[config.mk]
export PLATFORM = asap7
export DESIGN_NAME = eco_cone_sweep_ctrl
export DESIGN_NICKNAME = d
export VERILOG_FILES = /design/src/rtl/eco_chk_pkg.sv /design/src/rtl/eco_tag_pipe.sv /design/src/rtl/eco_cone_sweep_ctrl.sv
export SDC_FILE = /design/constraint.sdc
export NUM_CORES = 1
export LEC_CHECK = 0
export BUFFER_PORTS_ARGS = -buffer_cell BUFx4_ASAP7_75t_R
export CAP_MARGIN = 5
export CORE_MARGIN = 2.5
export CORE_UTILIZATION = 54
export CORNER = TC
export DETAILED_ROUTE_END_ITERATION = 10
export PLACE_DENSITY_LB_ADDON = 0.1
export SLEW_MARGIN = 10
export SYNTH_ARGS = -nofsm -noshare
export SYNTH_HDL_FRONTEND = slang
export SYNTH_HIERARCHICAL = 1
export SYNTH_MINIMUM_KEEP_SIZE = 0
export SYNTH_SLANG_ARGS = --single-unit
[constraint.sdc]
# times in ps, capacitances in fF
create_clock -name clk -period 710 [get_ports clk]
set_clock_uncertainty 5 [all_clocks]
set_input_delay 71 -clock clk [delete_from_list [all_inputs] [get_ports clk]]
set_output_delay 71 -clock clk [all_outputs]
set_load 5 [all_outputs]
[src/rtl/eco_chk_pkg.sv]
// -----------------------------------------------------------------------------
// eco_chk_pkg
// Shared types and constants for the ECO cone-equivalence sweep controller.
//   A_W / B_W / Y_W : default operand and cone-output widths
//   IDX_W           : width of the flattened vector index {A, B}
//   NUM_VEC         : number of vectors in one exhaustive sweep
//   state_t         : controller FSM states
//   tag_t           : {idx, valid} token that travels alongside the cone latency
// -----------------------------------------------------------------------------
package eco_chk_pkg;

  localparam int A_W     = 5;
  localparam int B_W     = 5;
  localparam int Y_W     = 3;
  localparam int IDX_W   = A_W + B_W;
  localparam int NUM_VEC = 1 << IDX_W;

  typedef enum logic [1:0] {
    IDLE,
    SWEEP,
    DRAIN,
    DONE
  } state_t;

  typedef struct packed {
    logic [IDX_W-1:0] idx;
    logic             valid;
  } tag_t;

endpackage

[src/rtl/eco_tag_pipe.sv]
// -----------------------------------------------------------------------------
// eco_tag_pipe
// DEPTH-deep shift register of vector tags that mirrors the cone latency, so a
// tag leaves the pipe in the same cycle the matching cone outputs are valid.
// DEPTH = 0 is a plain pass-through.
//   clk, rst_n   : clock, asynchronous active-low reset
//   flush_i      : synchronously invalidates every stage
//   tag_i        : tag of the vector currently on the stimulus bus
//   tag_o        : tag whose cone result is valid this cycle
//   any_valid_o  : a valid tag will still be awaiting comparison after the
//                  next edge (tag_i or any stage other than the output stage)
// -----------------------------------------------------------------------------
module eco_tag_pipe
  import eco_chk_pkg::*;
#(
  parameter int DEPTH = 1
) (
  input  logic clk,
  input  logic rst_n,
  input  logic flush_i,
  input  tag_t tag_i,
  output tag_t tag_o,
  output logic any_valid_o
);

  if (DEPTH == 0) begin : g_bypass

    assign tag_o       = tag_i;
    // The tag on the bus is compared in this very cycle, so nothing remains
    // in flight afterwards.
    assign any_valid_o = 1'b0;

  end else begin : g_shift

    tag_t stage_q [DEPTH];
    logic any_v;

    // NOTE: every stage is reset because the valid bits are control state; a
    // stale valid tag after reset would be counted as a real comparison.
    always_ff @(posedge clk or negedge rst_n) begin
      if (!rst_n) begin
        for (int i = 0; i < DEPTH; i++) stage_q[i] <= '0;
      end else if (flush_i) begin
        for (int i = 0; i < DEPTH; i++) stage_q[i] <= '0;
      end else begin
        stage_q[0] <= tag_i;
        for (int i = 1; i < DEPTH; i++) stage_q[i] <= stage_q[i-1];
      end
    end

    // The output stage is consumed at the coming edge; everything upstream
    // of it (including the tag being pushed now) is still in flight.
    always_comb begin
      any_v = tag_i.valid;
      for (int i = 0; i < DEPTH - 1; i++) any_v = any_v | stage_q[i].valid;
    end

    assign tag_o       = stage_q[DEPTH-1];
    assign any_valid_o = any_v;

  end

endmodule

[src/rtl/eco_cone_sweep_ctrl.sv]
// -----------------------------------------------------------------------------
// eco_cone_sweep_ctrl
// Exhaustively drives every {A,B} operand pair into the original and the
// ECO-revised cone, compares their outputs after SAMPLE_LAT cycles, counts
// mismatching vectors and records the first failing vector.
// Operand widths follow eco_chk_pkg; W_A/W_B/W_Y must match the package.
//   clk, rst_n      : clock, asynchronous active-low reset
//   start           : begin a sweep (accepted only in IDLE or DONE)
//   abort           : cancel and clear everything, return to IDLE (beats start)
//   a_o, b_o        : registered stimulus to both cones
//   y_ref_i/y_rev_i : original / revised cone outputs
//   busy            : sweep issuing or draining
//   done, pass      : sweep finished; pass when no mismatch was seen
//   mismatch_cnt    : number of mismatching vectors
//   ff_valid, ff_a, ff_b, ff_ref, ff_rev : first-failure record
// -----------------------------------------------------------------------------
module eco_cone_sweep_ctrl
  import eco_chk_pkg::*;
#(
  parameter int W_A          = A_W,
  parameter int W_B          = B_W,
  parameter int W_Y          = Y_W,
  parameter int SAMPLE_LAT   = 1,
  parameter int STOP_ON_FAIL = 0
) (
  input  logic                 clk,
  input  logic                 rst_n,
  input  logic                 start,
  input  logic                 abort,
  output logic [W_A-1:0]       a_o,
  output logic [W_B-1:0]       b_o,
  input  logic [W_Y-1:0]       y_ref_i,
  input  logic [W_Y-1:0]       y_rev_i,
  output logic                 busy,
  output logic                 done,
  output logic                 pass,
  output logic [W_A+W_B:0]     mismatch_cnt,
  output logic                 ff_valid,
  output logic [W_A-1:0]       ff_a,
  output logic [W_B-1:0]       ff_b,
  output logic [W_Y-1:0]       ff_ref,
  output logic [W_Y-1:0]       ff_rev
);

  // One extra bit so the count can reach NUM_VEC without wrapping.
  localparam int CNT_W = W_A + W_B + 1;

  state_t           state_q;
  logic [IDX_W-1:0] issue_idx_q;   // next vector to put on the bus
  logic [IDX_W-1:0] cur_idx_q;     // vector currently on the bus
  logic             issue_vld_q;   // bus carries a real vector
  logic             busy_q, done_q, pass_q;
  logic [CNT_W-1:0] mis_cnt_q;
  logic             ff_valid_q;
  logic [W_A-1:0]   ff_a_q;
  logic [W_B-1:0]   ff_b_q;
  logic [W_Y-1:0]   ff_ref_q, ff_rev_q;

  tag_t tag_in, tag_out;
  logic in_flight;
  logic mis;

  assign tag_in = '{idx: cur_idx_q, valid: issue_vld_q};

  eco_tag_pipe #(
    .DEPTH (SAMPLE_LAT)
  ) u_pipe (
    .clk         (clk),
    .rst_n       (rst_n),
    .flush_i     (abort),
    .tag_i       (tag_in),
    .tag_o       (tag_out),
    .any_valid_o (in_flight)
  );

  assign mis = tag_out.valid && (y_ref_i != y_rev_i);

  always_ff @(posedge clk or negedge rst_n) begin
    if (!rst_n) begin
      state_q     <= IDLE;
      issue_idx_q <= '0;
      cur_idx_q   <= '0;
      issue_vld_q <= 1'b0;
      busy_q      <= 1'b0;
      done_q      <= 1'b0;
      pass_q      <= 1'b0;
      mis_cnt_q   <= '0;
      ff_valid_q  <= 1'b0;
      ff_a_q      <= '0;
      ff_b_q      <= '0;
      ff_ref_q    <= '0;
      ff_rev_q    <= '0;
    end else if (abort) begin
      state_q     <= IDLE;
      issue_idx_q <= '0;
      cur_idx_q   <= '0;
      issue_vld_q <= 1'b0;
      busy_q      <= 1'b0;
      done_q      <= 1'b0;
      pass_q      <= 1'b0;
      mis_cnt_q   <= '0;
      ff_valid_q  <= 1'b0;
      ff_a_q      <= '0;
      ff_b_q      <= '0;
      ff_ref_q    <= '0;
      ff_rev_q    <= '0;
    end else begin
      // Compare the tag emerging from the pipe against this cycle's outputs.
      if (mis) begin
        mis_cnt_q <= mis_cnt_q + CNT_W'(1);
        if (!ff_valid_q) begin
          ff_valid_q <= 1'b1;
          ff_a_q     <= tag_out.idx[IDX_W-1 -: W_A];
          ff_b_q     <= tag_out.idx[W_B-1:0];
          ff_ref_q   <= y_ref_i;
          ff_rev_q   <= y_rev_i;
        end
      end

      case (state_q)
        IDLE, DONE: begin
          if (start) begin
            // These clears are written after the compare above so they take
            // precedence; no tag is ever valid in IDLE/DONE anyway.
            state_q     <= SWEEP;
            busy_q      <= 1'b1;
            done_q      <= 1'b0;
            pass_q      <= 1'b0;
            issue_idx_q <= '0;
            mis_cnt_q   <= '0;
            ff_valid_q  <= 1'b0;
            ff_a_q      <= '0;
            ff_b_q      <= '0;
            ff_ref_q    <= '0;
            ff_rev_q    <= '0;
          end
        end

        SWEEP: begin
          if ((STOP_ON_FAIL != 0) && mis) begin
            // Stop issuing at once; tags already in the pipe still drain.
            state_q     <= DRAIN;
            cur_idx_q   <= '0;
            issue_vld_q <= 1'b0;
          end else begin
            cur_idx_q   <= issue_idx_q;
            issue_vld_q <= 1'b1;
            issue_idx_q <= issue_idx_q + IDX_W'(1);
            if (issue_idx_q == IDX_W'(NUM_VEC - 1)) state_q <= DRAIN;
          end
        end

        DRAIN: begin
          cur_idx_q   <= '0;
          issue_vld_q <= 1'b0;
          if (!in_flight) begin
            state_q <= DONE;
            busy_q  <= 1'b0;
            done_q  <= 1'b1;
            // Include a mismatch on the final tag compared at this same edge.
            pass_q  <= (mis_cnt_q == '0) && !mis;
          end
        end

        default: state_q <= IDLE;
      endcase
    end
  end

  assign a_o          = cur_idx_q[IDX_W-1 -: W_A];
  assign b_o          = cur_idx_q[W_B-1:0];
  assign busy         = busy_q;
  assign done         = done_q;
  assign pass         = pass_q;
  assign mismatch_cnt = mis_cnt_q;
  assign ff_valid     = ff_valid_q;
  assign ff_a         = ff_a_q;
  assign ff_b         = ff_b_q;
  assign ff_ref       = ff_ref_q;
  assign ff_rev       = ff_rev_q;

endmodule

**Yosys cells after proc, flatten, opt, wreduce, memory -nomap -nowiden**

Cells that the tools add are included.
Widths: inputs -> output; s select.

- Flip-flop bits (word level): 65
- Input bits: 10

- Add/sub/neg operators: 2
- Eq/ne operators: 8
- Mux-type cells: 52
- Reduce and logical (&&, ||, !) cells: 12

Operators with widths:

| kind | count |
|---|---|
| $mux 11 | 5 |
| $mux 5 | 10 |
| $pmux 10 s2 | 2 |
| $mux 10 | 3 |
| $mux 3 | 10 |
| $mux 1 | 13 |
| $add 11x1->11 const B | 1 |
| $logic_not 11->1 | 1 |
| $add 10x1->10 const B | 1 |
| $eq 10x10->1 const B | 1 |
| $ne 3x3->1 const B | 3 |
| $reduce_bool 3->1 | 3 |
| $mux 2 | 4 |
| $pmux 1 s2 | 4 |
| $pmux 2 s3 | 1 |
| $reduce_and 3->1 | 2 |
| $eq 2x2->1 const B | 2 |
| $ne 3x3->1 | 1 |
| $eq 2x1->1 const B | 1 |
| $logic_and 1x1->1 | 2 |
| $logic_not 2->1 | 1 |
| $reduce_and 2->1 | 1 |
| $reduce_or 2->1 | 1 |
| $logic_not 1->1 | 1 |

**Longest topological paths before layout**

Gate-level depths: netlist of the first run.

- Depth after elaboration: 7
- Depth in mapped cells: 7
- Gate-level depth less buffers: 6

**By module**

Netlist of the first run, hierarchy kept.

By module, submodules not included:

| module | area an instance (µm²) | cells an instance | instances |
|---|---|---|---|
| eco_cone_sweep_ctrl | 39.483 | 267 | 1 |
| eco_tag_pipe | 6.648 | 37 | 1 |

**Least setup slack after synthesis of the first run**

Ideal clock, no wire load.

- Path type: register to register
- Start point: register mis_cnt_q[1] (netlist: mismatch_cnt[1])
- End point: register mis_cnt_q[10] (netlist: mismatch_cnt[10])
- Library setup time: 18.5 ps
- Stages on the path, launching flop included: 6
- Slack: 417.9 ps
- Clock period less this slack: 292.1 ps
- Arrival time: 268.5 ps
- Path through: DFFASRHQNx1 OR4x1 OR5x1 OR4x1 XNOR2x1 AND2x4

- Word-level cells in the longest chain between the ends: 5

RTL lines:

| item | RTL line | text |
|---|---|---|
| from (decl) | eco_cone_sweep_ctrl.sv:53 | `logic [CNT_W-1:0] mis_cnt_q;` |
| from (signal assigned) | eco_cone_sweep_ctrl.sv:110 | `mis_cnt_q <= mis_cnt_q + CNT_W'(1);` |
| $add 11x1->11 (*) | eco_cone_sweep_ctrl.sv:110 |  |
| $mux 11 (*) | eco_cone_sweep_ctrl.sv:109 | `if (mis) begin` |
| $mux 11 | eco_cone_sweep_ctrl.sv:122 | `if (start) begin` |
| $mux 11 (*) | eco_cone_sweep_ctrl.sv:120 | `case (state_q)` |
| $mux 11 (*) | eco_cone_sweep_ctrl.sv:93 | `end else if (abort) begin` |

Every way passes the cells marked *; elsewhere a longest branch is shown, timed or not.
A chain may end at the register's enable or synchronous reset.

**Worst setup path after layout of the first run**

- Start point: register ff_valid_q (netlist: ff_valid)
- End point: output ff_valid

RTL lines:

| item | RTL line | text |
|---|---|---|
| from (decl) | eco_cone_sweep_ctrl.sv:54 | `logic ff_valid_q;` |
| from (signal assigned) | eco_cone_sweep_ctrl.sv:88 | `ff_valid_q <= 1'b0;` |
| from (signal assigned) | eco_cone_sweep_ctrl.sv:102 | `ff_valid_q <= 1'b0;` |
| from (signal assigned) | eco_cone_sweep_ctrl.sv:112 | `ff_valid_q <= 1'b1;` |
| to (decl) | eco_cone_sweep_ctrl.sv:38 | `output logic ff_valid,` |

No word-level cell between the ends.

==> results of run 1 <==
==> cells by family (layout without fill, tap and decap cells) <==
kind of cell	after synthesis	after routing	share of synthesized area [%]
AND/OR/NAND/NOR	89	89	18.7
buffers and inverters	77	129	8.94
XOR/XNOR	9	9	3.16
AO/OA/AOI/OAI	62	62	15.6
flip-flops	65	65	53.4
other	2	65	0.190
==> area by class of cell <==
type	count	area (um^2)
Multi-Input combinational cell	160	17.3
Tap cell	66	1.92
Clock buffer	11	0.933
Fill cell	442	25.6
Sequential cell	65	24.6
Timing Repair Buffer	52	5.39
Inverter	61	2.70
Clock inverter	5	0.467
Tie cell	65	2.84
==> per-stage QoR <==
| step | hold slack, ps | worst slack [ps] | instances | util [%] | cell area, um^2 |
|---|---|---|---|---|---|
| 3_3_place_gp | 52.1 | 372 | 467 | 66.6 | 54.5 |
| 3_5_place_dp | 52.6 | 371 | 469 | 67.0 | 54.8 |
| 2_1_floorplan | 44.8 | 418 | 367 | - | 48.9 |
| 4_1_cts | 17.9 | 382 | 485 | 68.7 | 56.2 |
| 6_report | 15.2 | 384 | 485 | 68.7 | 56.2 |
| 5_1_grt | 15.1 | 367 | 485 | 68.7 | 56.2 |
==> report_power, final <==
part	switching, W	total (W)	internal, W
registers	0.00000263	0.0000685	0.0000658
clock network	0.0000421	0.0000659	0.0000238
logic	0.0000239	0.0000378	0.0000138
==> flip-flops by register name, indices dropped and copies added, names as in the netlist <==
signal        count
cur_idx_q        10
ff_valid          1
mismatch_cnt     11
ff_a              5
issue_vld_q       1
state_q           2
pass              1
busy              1
ff_b              5
ff_ref            3
u_pipe/tag_o     11
done              1
ff_rev            3
issue_idx_q      10
==> how the worst max path moves through the flow <==
stage / end / slack (ps)
6_report: ff_valid / 384
5_1_grt: ff_valid / 367
4_1_cts: ff_valid / 382
3_5_place_dp: ff_rev[1]$_DFF_PN0_ / 371
3_3_place_gp: ff_rev[1]$_DFF_PN0_ / 372
2_1_floorplan: mismatch_cnt[10]$_DFF_PN0_ / 418
==> worst max-delay path: cells and delay by family, from the launching register on <==
family                 cells  cell delay (ps)
buffers and inverters      2              113
flip-flops                 1               70
==> routing by layer <==
metal  share of wire (%)  wire length (um)  vias to the layer above  GRT usage [%]
M1                     -                 -                     1149              -
M6                     0                 0                        0              0
M2                    37               319                     1699           11.8
M5                   3.7                32                        0           1.92
M4                    12               102                       33           2.36
M3                    47               406                      199           10.2
M7                     0                 0                        -              0
==> synthesized netlist by cell type (2+ instances only) <==
cell / number / area share (%)
AO21x1: 13 / 2.5
OA211x2: 17 / 4.3
BUFx2: 14 / 2.2
TIEHIx1: 2 / 0.19
AND5x1: 2 / 0.51
AND3x1: 18 / 3.4
DFFASRHQNx1: 65 / 53
OAI21x1: 10 / 2.5
AND4x1: 2 / 0.44
OAI22x1: 8 / 2.5
OR2x2: 8 / 1.5
AND2x4: 11 / 3.5
OR3x1: 21 / 4.0
AND2x2: 5 / 0.95
OR4x1: 6 / 1.3
AO32x1: 3 / 0.76
XNOR2x2: 7 / 2.4
AOI21x1: 6 / 1.5
INVx1: 60 / 5.7
NOR2x1: 7 / 1.3
NAND2x1: 8 / 1.5
OA21x2: 3 / 0.66
==> out/metrics.csv, run 1 <==
stage,metric,value,unit
route,wl_per_cell,1.78,um
timing,hold_violations,0,
yosys,ys_seq_area_share,53.4,%
worst_setup_path,critPathLaunchType,flop,
floorplan,die_h,14.2,um
yosys,synth_area,46.1,um^2
worst_setup_path,ff2ff_setup_slack,388,ps
cts,cts_buffers,9,
route,num_vias,3080,
floorplan,core_area,81.8,um^2
place,io_buffers,50,
timing,fmax,3.07,GHz
grt,first_global_vias,2828,
worst_setup_path,r2r_start,mismatch_cnt[0]$_DFF_PN0_,
cts,cts-resized-gates,0,
timing,relSlewSlack,48.6,%
timing,tns,0,ps
yosys,ys_ff_latch,65,
floorplan,rows,33,
timing,slew_violations,0,
yosys,ys_async_sr_fraction,100,%
route,via_per_inst,6.35,
cts,postCtsHoldBufs,0,
pwr,irDropWorstVdd,961,uV
worst_setup_path,cp.arrival,250,ps
finish,final_cell_mix,"DFFASRHQNx1, TIEHIx1, INVx1",
pwr,power_leakage,42.7,nW
floorplan,die_width,14.2,um
worst_setup_path,reg2reg_to,mismatch_cnt[10]$_DFF_PN0_,
finish,nNetsFinal,424,
worst_setup_path,critPathMaxFanout,16,
grt,grt_max_degree,66,
floorplan,die_area,203,um^2
worst_setup_path,crit_path_start,ff_valid$_DFF_PN0_,
yosys,syn_avg_cell_area,0.152,um^2
cts,worstSkewPairLatency,65,ps
yosys,synth.distinct_cells,30,
yosys,ys_warn_count,33,
grt,track_usage,5.37,%
worst_setup_path,slowest_stage,DFFASRHQNx1,
hold_path,min_path_type,primary input to asynchronous set/reset pin,
floorplan,ios,51,
place,dp_hpwl,648,um
grt,grt_overflow_total,0,
pwr,p_total,0.000172,W
finish,antenna_cells,0,
worst_setup_path,crit_type,flop to output port,
job,cap_viol_max_count,0,
worst_setup_path,worst_path_largest_cell_delay,71,ps
pwr,p_per_area,3070,nW/um^2
grt,grt_pass1_wl,1390,um
floorplan,initial_core_util,56.4,%
place,gp_congestion,0.529,
route,routed_wl,861,um
timing,rsz0062_at_grt,no,
yosys,syn_inst,304,
cts,clock_sinks,65,
timing,worst_pin_slew,165,ps
timing,period_share,45.9,%
finish,drive_gt1_share,29.1,%
route,drt_iter0_markers,91,
cts,tritoncts,done,
route,drc_errors,0,
worst_setup_path,worstRegToRegCells,5,
cts,postCtsSetupRepairBufs,0,
worst_setup_path,required,634,ps
worst_setup_path,path_cells,INVx1 -> BUFx4,
cts,clock_path_buffers,2,
timing,setup_viol,0,
worst_setup_path,crit_path_end_kind,output port,
timing,finalCriticalPeriod,326,ps
route,drt_pass1_iterations,4,
cts,h-tree-depth,3,
cts,cts-root-buf,BUFx2,
cts,cts.clk_slew.worst_paths,37,ps
yosys,synthFlopType,DFFASRHQNx1,
outcome,outcome,"finished, final reports clean",
finish,syn2layout_area_growth,21.8,%
route,antenna_left,0,
No activity file was read; power rests on OpenSTA's default activity.
==> inputs of run 2 (changes only) <==
- ABC_AREA: not set -> 1
- CORE_UTILIZATION: 54 -> 53
- clock period: 710 -> 300 ps (I/O delays scaled with it)
==> run 2 against run 1 <==
Net effect:
- power grew to 3.5 times the previous value
- setup slack lost 360 ps
- sequential power grew to 2.8 times the previous value
- non-clock buffer count grew 17
- critical path depth is the same
- clock-buffer cell count shrank 1
- design area grew 15%
- cell count grew 17%
- largest cell class unchanged
==> out/metrics.csv, run 2 <==
stage,metric,value,unit
finish,nNetsFinal,500,
floorplan,ios,51,
timing,setup_viol,0,
yosys,synth_area,53.7,um^2
route,drc_errors,0,
worst_setup_path,r2r_start,state_q[1]$_DFFE_PN0P_,
timing,hold_violations,0,
timing,tns,0,ps
cts,postCtsHoldBufs,8,
yosys,synthFlopType,DFFASRHQNx1,
pwr,p_per_area,9360,nW/um^2
floorplan,core_area,97.1,um^2
pwr,p_clk_share,25.0,%
cts,tritoncts,done,
job,cap_viol_max_count,0,
worst_setup_path,cp.arrival,245,ps
route,via_per_inst,5.84,
pwr,sequentialPowerShare,32.1,%
pwr,p_comb_share,42.9,%
place,io_buffers,50,
finish,syn2layout_area_growth,19.9,%
yosys,synth_commonest_cells,"INVx1, DFFASRHQNx1, OAI21x1, AOI21x1, NAND3x1",
floorplan,die_width,15.1,um
floorplan,die_area,227,um^2
worst_setup_path,critPathLaunchType,flop,
worst_setup_path,slowest_stage,DFFASRHQNx1,
finish,final_cell_mix,"INVx1, DFFASRHQNx1, TIEHIx1",
grt,track_usage,5.18,%
worst_setup_path,crit_type,flop to output port,
cts,cts.clk_slew.worst_paths,36,ps
yosys,ys_seq_area_share,45.8,%
grt,m4_usage,2.00,%
timing,whs,7.28,ps
cts,h-tree-depth,3,
outcome,outcome,"finished, final reports clean",
finish,n_fill_cell,550,
finish,final_cells,567,
route,m4_length,85,um
worst_setup_path,crit_cells,2,
timing,worst_pin_slew,157,ps
grt,grt_pass1_wl,1550,um
grt,first_global_vias,3123,
yosys,ys_async_sr_fraction,100,%
pwr,irDropWorstVdd,3550,uV
grt,use_m2,11.9,%
cts,clock_path_buffers,2,
worst_setup_path,path_cells,INVx2 -> BUFx4,
pwr,power_leakage,46.8,nW
grt,busiest_layer,M2,
finish,antenna_cells,0,
finish,final_util,66.4,%
route,drt_pass1_iterations,3,
route,wl_per_cell,1.64,um
yosys,syn_inst,363,
finish,mostFrequentLayoutCell,INVx1,
worst_setup_path,path_delay_family,buffers and inverters,
finish,drive_gt1_share,26.9,%
yosys,synth_top_cell_by_area,DFFASRHQNx1,
worst_setup_path,path_buf_inv,2,
pwr,p_int,0.000304,W
timing,fmax,3.57,GHz
cts,cts-resized-gates,0,
route,num_vias,3310,
hold_path,min_path_type,primary input to flop,
yosys,yosysMostFrequentCell,INVx1,
timing,period_share,93.4,%
pwr,p_sw,0.000299,W
grt,grt_max_degree,66,
route,antenna_left,0,
yosys,synth_top_area_share,45.8,%
floorplan,initial_core_util,55.3,%
route,wl_m2,375,um
worst_setup_path,reg2reg_to,ff_b[2]$_DFF_PN0_,
yosys,ys_warn_count,33,
timing,rsz0062_at_grt,no,
route,drt_iter0_markers,53,
cts,postCtsSetupRepairBufs,0,
yosys,syn_avg_cell_area,0.148,um^2
yosys,synth.distinct_cells,28,
grt,gr-usage-m3,9.71,%
worst_setup_path,crit_path_end_kind,output port,
cts,cts-root-buf,BUFx2,
worst_setup_path,crit_path_start,ff_valid$_DFF_PN0_,
timing,slew_violations,0,
worst_setup_path,endpoint,ff_valid,
grt,grt_overflow_total,0,
cts,worstSkewPairLatency,65,ps
cts,clock_sinks,65,
route,routed_wl,932,um
timing,relSlewSlack,51.0,%
worst_setup_path,required,265,ps
pwr,p_total,0.000604,W
route,wl_m3,444,um
cts,cts_buffers,9,
place,dp_hpwl,722,um
worst_setup_path,critPathMaxFanout,18,
place,dp.cells,542,
place,gp_congestion,0.537,
worst_setup_path,ff2ff_setup_slack,23,ps
worst_setup_path,worstRegToRegCells,7,
floorplan,rows,36,
yosys,synth_area_leaders,"DFFASRHQNx1, OAI21x1, INVx1",
yosys,ys_ff_latch,65,
pwr,switching_share,49.6,%
timing,finalCriticalPeriod,280,ps
floorplan,die_h,15.1,um
worst_setup_path,worst_path_largest_cell_delay,71,ps
==> run 2: layout make-up <==
type                            count  area, um^2  area share (%)
Multi-Input combinational cell    190        22.8            35.4
Inverter                           90        4.10            6.36
Clock inverter                      6       0.510           0.792
Timing Repair Buffer               69        6.63            10.3
Sequential cell                    65        24.6            38.2
Tap cell                           72        2.10            3.26
Clock buffer                       10       0.831            1.29
Tie cell                           65        2.84            4.41
==> run 2: power by group through the flow <==
stage               logic [W]  clock network, W  registers, W
detailed placement   0.000260                 0      0.000200
global route         0.000274          0.000162      0.000195
global placement     0.000257                 0      0.000199
CTS                  0.000262          0.000153      0.000194
finish               0.000259          0.000151      0.000194
floorplan            0.000236                 0      0.000197
==> run 2: kinds of logic after synthesis <==
group,after synthesis,synth area share [%]
compound gates,85,18.4
buf+inv,106,11.6
xor+xnor,9,2.69
simple gates,96,21.4
flops,65,45.8
other cells,2,0.163
==> run 2: worst min-delay path by stage <==
stage | start | endpoint | slack, ps | cells past startpoint
after floorplan | rst_n | busy$_DFFE_PN0P_ | 4 | 0
after global placement | done$_DFFE_PN0P_ | done$_DFFE_PN0P_ | 52 | 1
after detailed placement | busy$_DFFE_PN0P_ | busy$_DFFE_PN0P_ | 53 | 1
after CTS | rst_n | ff_b[1]$_DFF_PN0_ | 2 | 2
after global routing | y_rev_i[2] | ff_rev[2]$_DFF_PN0_ | 3 | 4
final | abort | done$_DFFE_PN0P_ | 7 | 4
==> run 2: metrics by stage <==
step	setup slack, ps	cell area [um^2]
floorplan	46.2	56.5
global placement	34.2	62.5
detailed placement	29.8	62.5
CTS	17.1	64.4
global route	7.00	64.5
finish	19.7	64.5
==> run 2: tightest hold or removal path, cell delays in order <==
cell and delay [ps]:
BUFx2 13, BUFx4 27, OR3x1 19, OAI21x1 8
==> run 2: layer usage <==
metal	vias to the layer above	share of wire, %
M2	1796	40
M3	159	48
M7	-	0
M5	0	2.9
M6	0	0
M1	1321	-
M4	34	9.1
==> inputs of run 3 (changes only) <==
- RECOVER_POWER: not set -> 25
==> run 3 against run 2 <==
Net effect:
- global-route usage stayed put
- worst hold slack did not move
- critical path depth did not move
- clock-buffer cell count is the same
- sequential power about the same
- die area stayed put
- register-to-register slack hardly changed
==> out/metrics.csv, run 3 (synthesis results as in run 2) <==
stage,metric,value,unit
place,dp.cells,542,
finish,n_fill_cell,551,
job,cap_viol_max_count,0,
hold_path,min_path_type,primary input to flop,
worst_setup_path,worstRegToRegCells,7,
worst_setup_path,crit_path_start,ff_valid$_DFF_PN0_,
place,gp_congestion,0.537,
worst_setup_path,required,265,ps
worst_setup_path,path_cells,INVx2 -> BUFx4,
worst_setup_path,critPathLaunchType,flop,
worst_setup_path,path_delay_family,buffers and inverters,
timing,tns,0,ps
floorplan,die_area,227,um^2
finish,final_cells,567,
finish,syn2layout_area_growth,19.9,%
route,drt_iter0_markers,53,
cts,postCtsSetupRepairBufs,0,
route,m4_length,85,um
cts,tritoncts,done,
outcome,outcome,"finished, final reports clean",
finish,antenna_cells,0,
worst_setup_path,slowest_stage,DFFASRHQNx1,
cts,h-tree-depth,3,
timing,worst_pin_slew,283,ps
grt,grt_pass1_wl,1550,um
timing,fmax,3.57,GHz
worst_setup_path,cp.arrival,245,ps
grt,grt_overflow_total,0,
route,via_per_inst,5.84,
place,dp_hpwl,722,um
cts,cts-resized-gates,0,
route,top_layer_used,M5,
cts,clock_sinks,65,
cts,clock_path_buffers,2,
place,dpl-instance-area,62.5,um^2
timing,setup_ws,19.7,ps
pwr,irDropWorstVdd,3550,uV
worst_setup_path,reg2reg_to,ff_b[2]$_DFF_PN0_,
timing,finalCriticalPeriod,280,ps
timing,relSlewSlack,11.7,%
worst_setup_path,path_buf_inv,2,
place,io_buffers,50,
grt,first_global_vias,3123,
route,num_vias,3310,
grt,track_usage,5.18,%
cts,worstSkewPairLatency,65,ps
finish,final_util,66.4,%
place,pre_cts_ws,29.8,ps
pwr,p_per_area,9370,nW/um^2
worst_setup_path,crit_type,flop to output port,
floorplan,die_width,15.1,um
cts,postCtsHoldBufs,8,
route,antenna_left,0,
worst_setup_path,worst_path_largest_cell_delay,71,ps
floorplan,die_h,15.1,um
worst_setup_path,crit_path_end_kind,output port,
route,drc_errors,0,
timing,slew_violations,0,
worst_setup_path,r2r_start,state_q[1]$_DFFE_PN0P_,
cts,cts-root-buf,BUFx2,
route,routed_wl,932,um
timing,period_share,93.4,%
worst_setup_path,ff2ff_setup_slack,23,ps
worst_setup_path,critPathMaxFanout,18,
finish,final_cell_mix,"INVx1, DFFASRHQNx1, TIEHIx1",
floorplan,ios,51,
route,wl_per_cell,1.64,um
cts,cts.clk_slew.worst_paths,36,ps
route,wl_m2,375,um
finish,mostFrequentLayoutCell,INVx1,
floorplan,core_area,97.1,um^2
floorplan,rows,36,
worst_setup_path,endpoint,ff_valid,
timing,rsz0062_at_grt,no,
timing,hold_violations,0,
grt,grt_max_degree,66,
finish,nNetsFinal,500,
cts,cts_buffers,9,
finish,fin_area,64.4,um^2
route,drt_pass1_iterations,3,
floorplan,initial_core_util,55.3,%
finish,drive_gt1_share,26.9,%
timing,setup_viol,0,
pwr,power_leakage,46.7,nW
worst_setup_path,crit_cells,2,
route,wl_m3,444,um
==> run 3: cell count changes in the layout (fill, tap and decap cells not counted) <==
| cell | delta |
|---|---|
| BUFx4 | -1 |
| BUFx2 | +1 |
==> run 3: stage by stage <==
stage	hold WS (ps)	total power (W)
floorplan	3.84	0.000433
global placement	51.8	0.000456
detailed placement	53.1	0.000459
CTS	1.66	0.000609
global route	3.03	0.000631
finish	7.28	0.000603
==> run 3: worst reg2reg max path: cells and delay by family (launching register included) <==
kind | cells | stage delay (ps)
buffers and inverters | 3 | 93
flip-flops | 1 | 85
AND/OR/NAND/NOR | 3 | 49
AO/OA/AOI/OAI | 1 | 25
==> run 3: layout make-up <==
type                       count  area (um^2)  share of cell area (%)
clock buffer                  10        0.831                    1.29
clock inverter                 6        0.510                   0.792
inverter                      90         4.10                    6.36
multi-input combinational    190         22.8                    35.4
sequential                    65         24.6                    38.2
tap                           72         2.10                    3.26
tie                           65         2.84                    4.41
timing repair buffer          69         6.60                    10.3
==> run 3: worst min-delay path by stage <==
stage	startpoint	to	slack (ps)	depth (start not counted)
floorplan	rst_n	busy$_DFFE_PN0P_	4	0
global route	y_rev_i[2]	ff_rev[2]$_DFF_PN0_	3	4
detailed placement	busy$_DFFE_PN0P_	busy$_DFFE_PN0P_	53	1
CTS	rst_n	ff_b[1]$_DFF_PN0_	2	2
finish	abort	done$_DFFE_PN0P_	7	4
global placement	done$_DFFE_PN0P_	done$_DFFE_PN0P_	52	1
==> run 3: routing by layer <==
| layer | global-route usage (%) | up-vias |
|---|---|---|
| M3 | 9.71 | 159 |
| M4 | 2.00 | 34 |
| M1 | - | 1321 |
| M7 | 0 | - |
| M6 | 0 | 0 |
| M5 | 1.69 | 0 |
| M2 | 11.9 | 1796 |
==> run 3: report_power, final <==
part | internal, W | switching (W) | total (W)
Sequential | 0.000177 | 0.0000169 | 0.000194
Clock | 0.0000510 | 0.0000997 | 0.000151
Combinational | 0.0000761 | 0.000183 | 0.000259
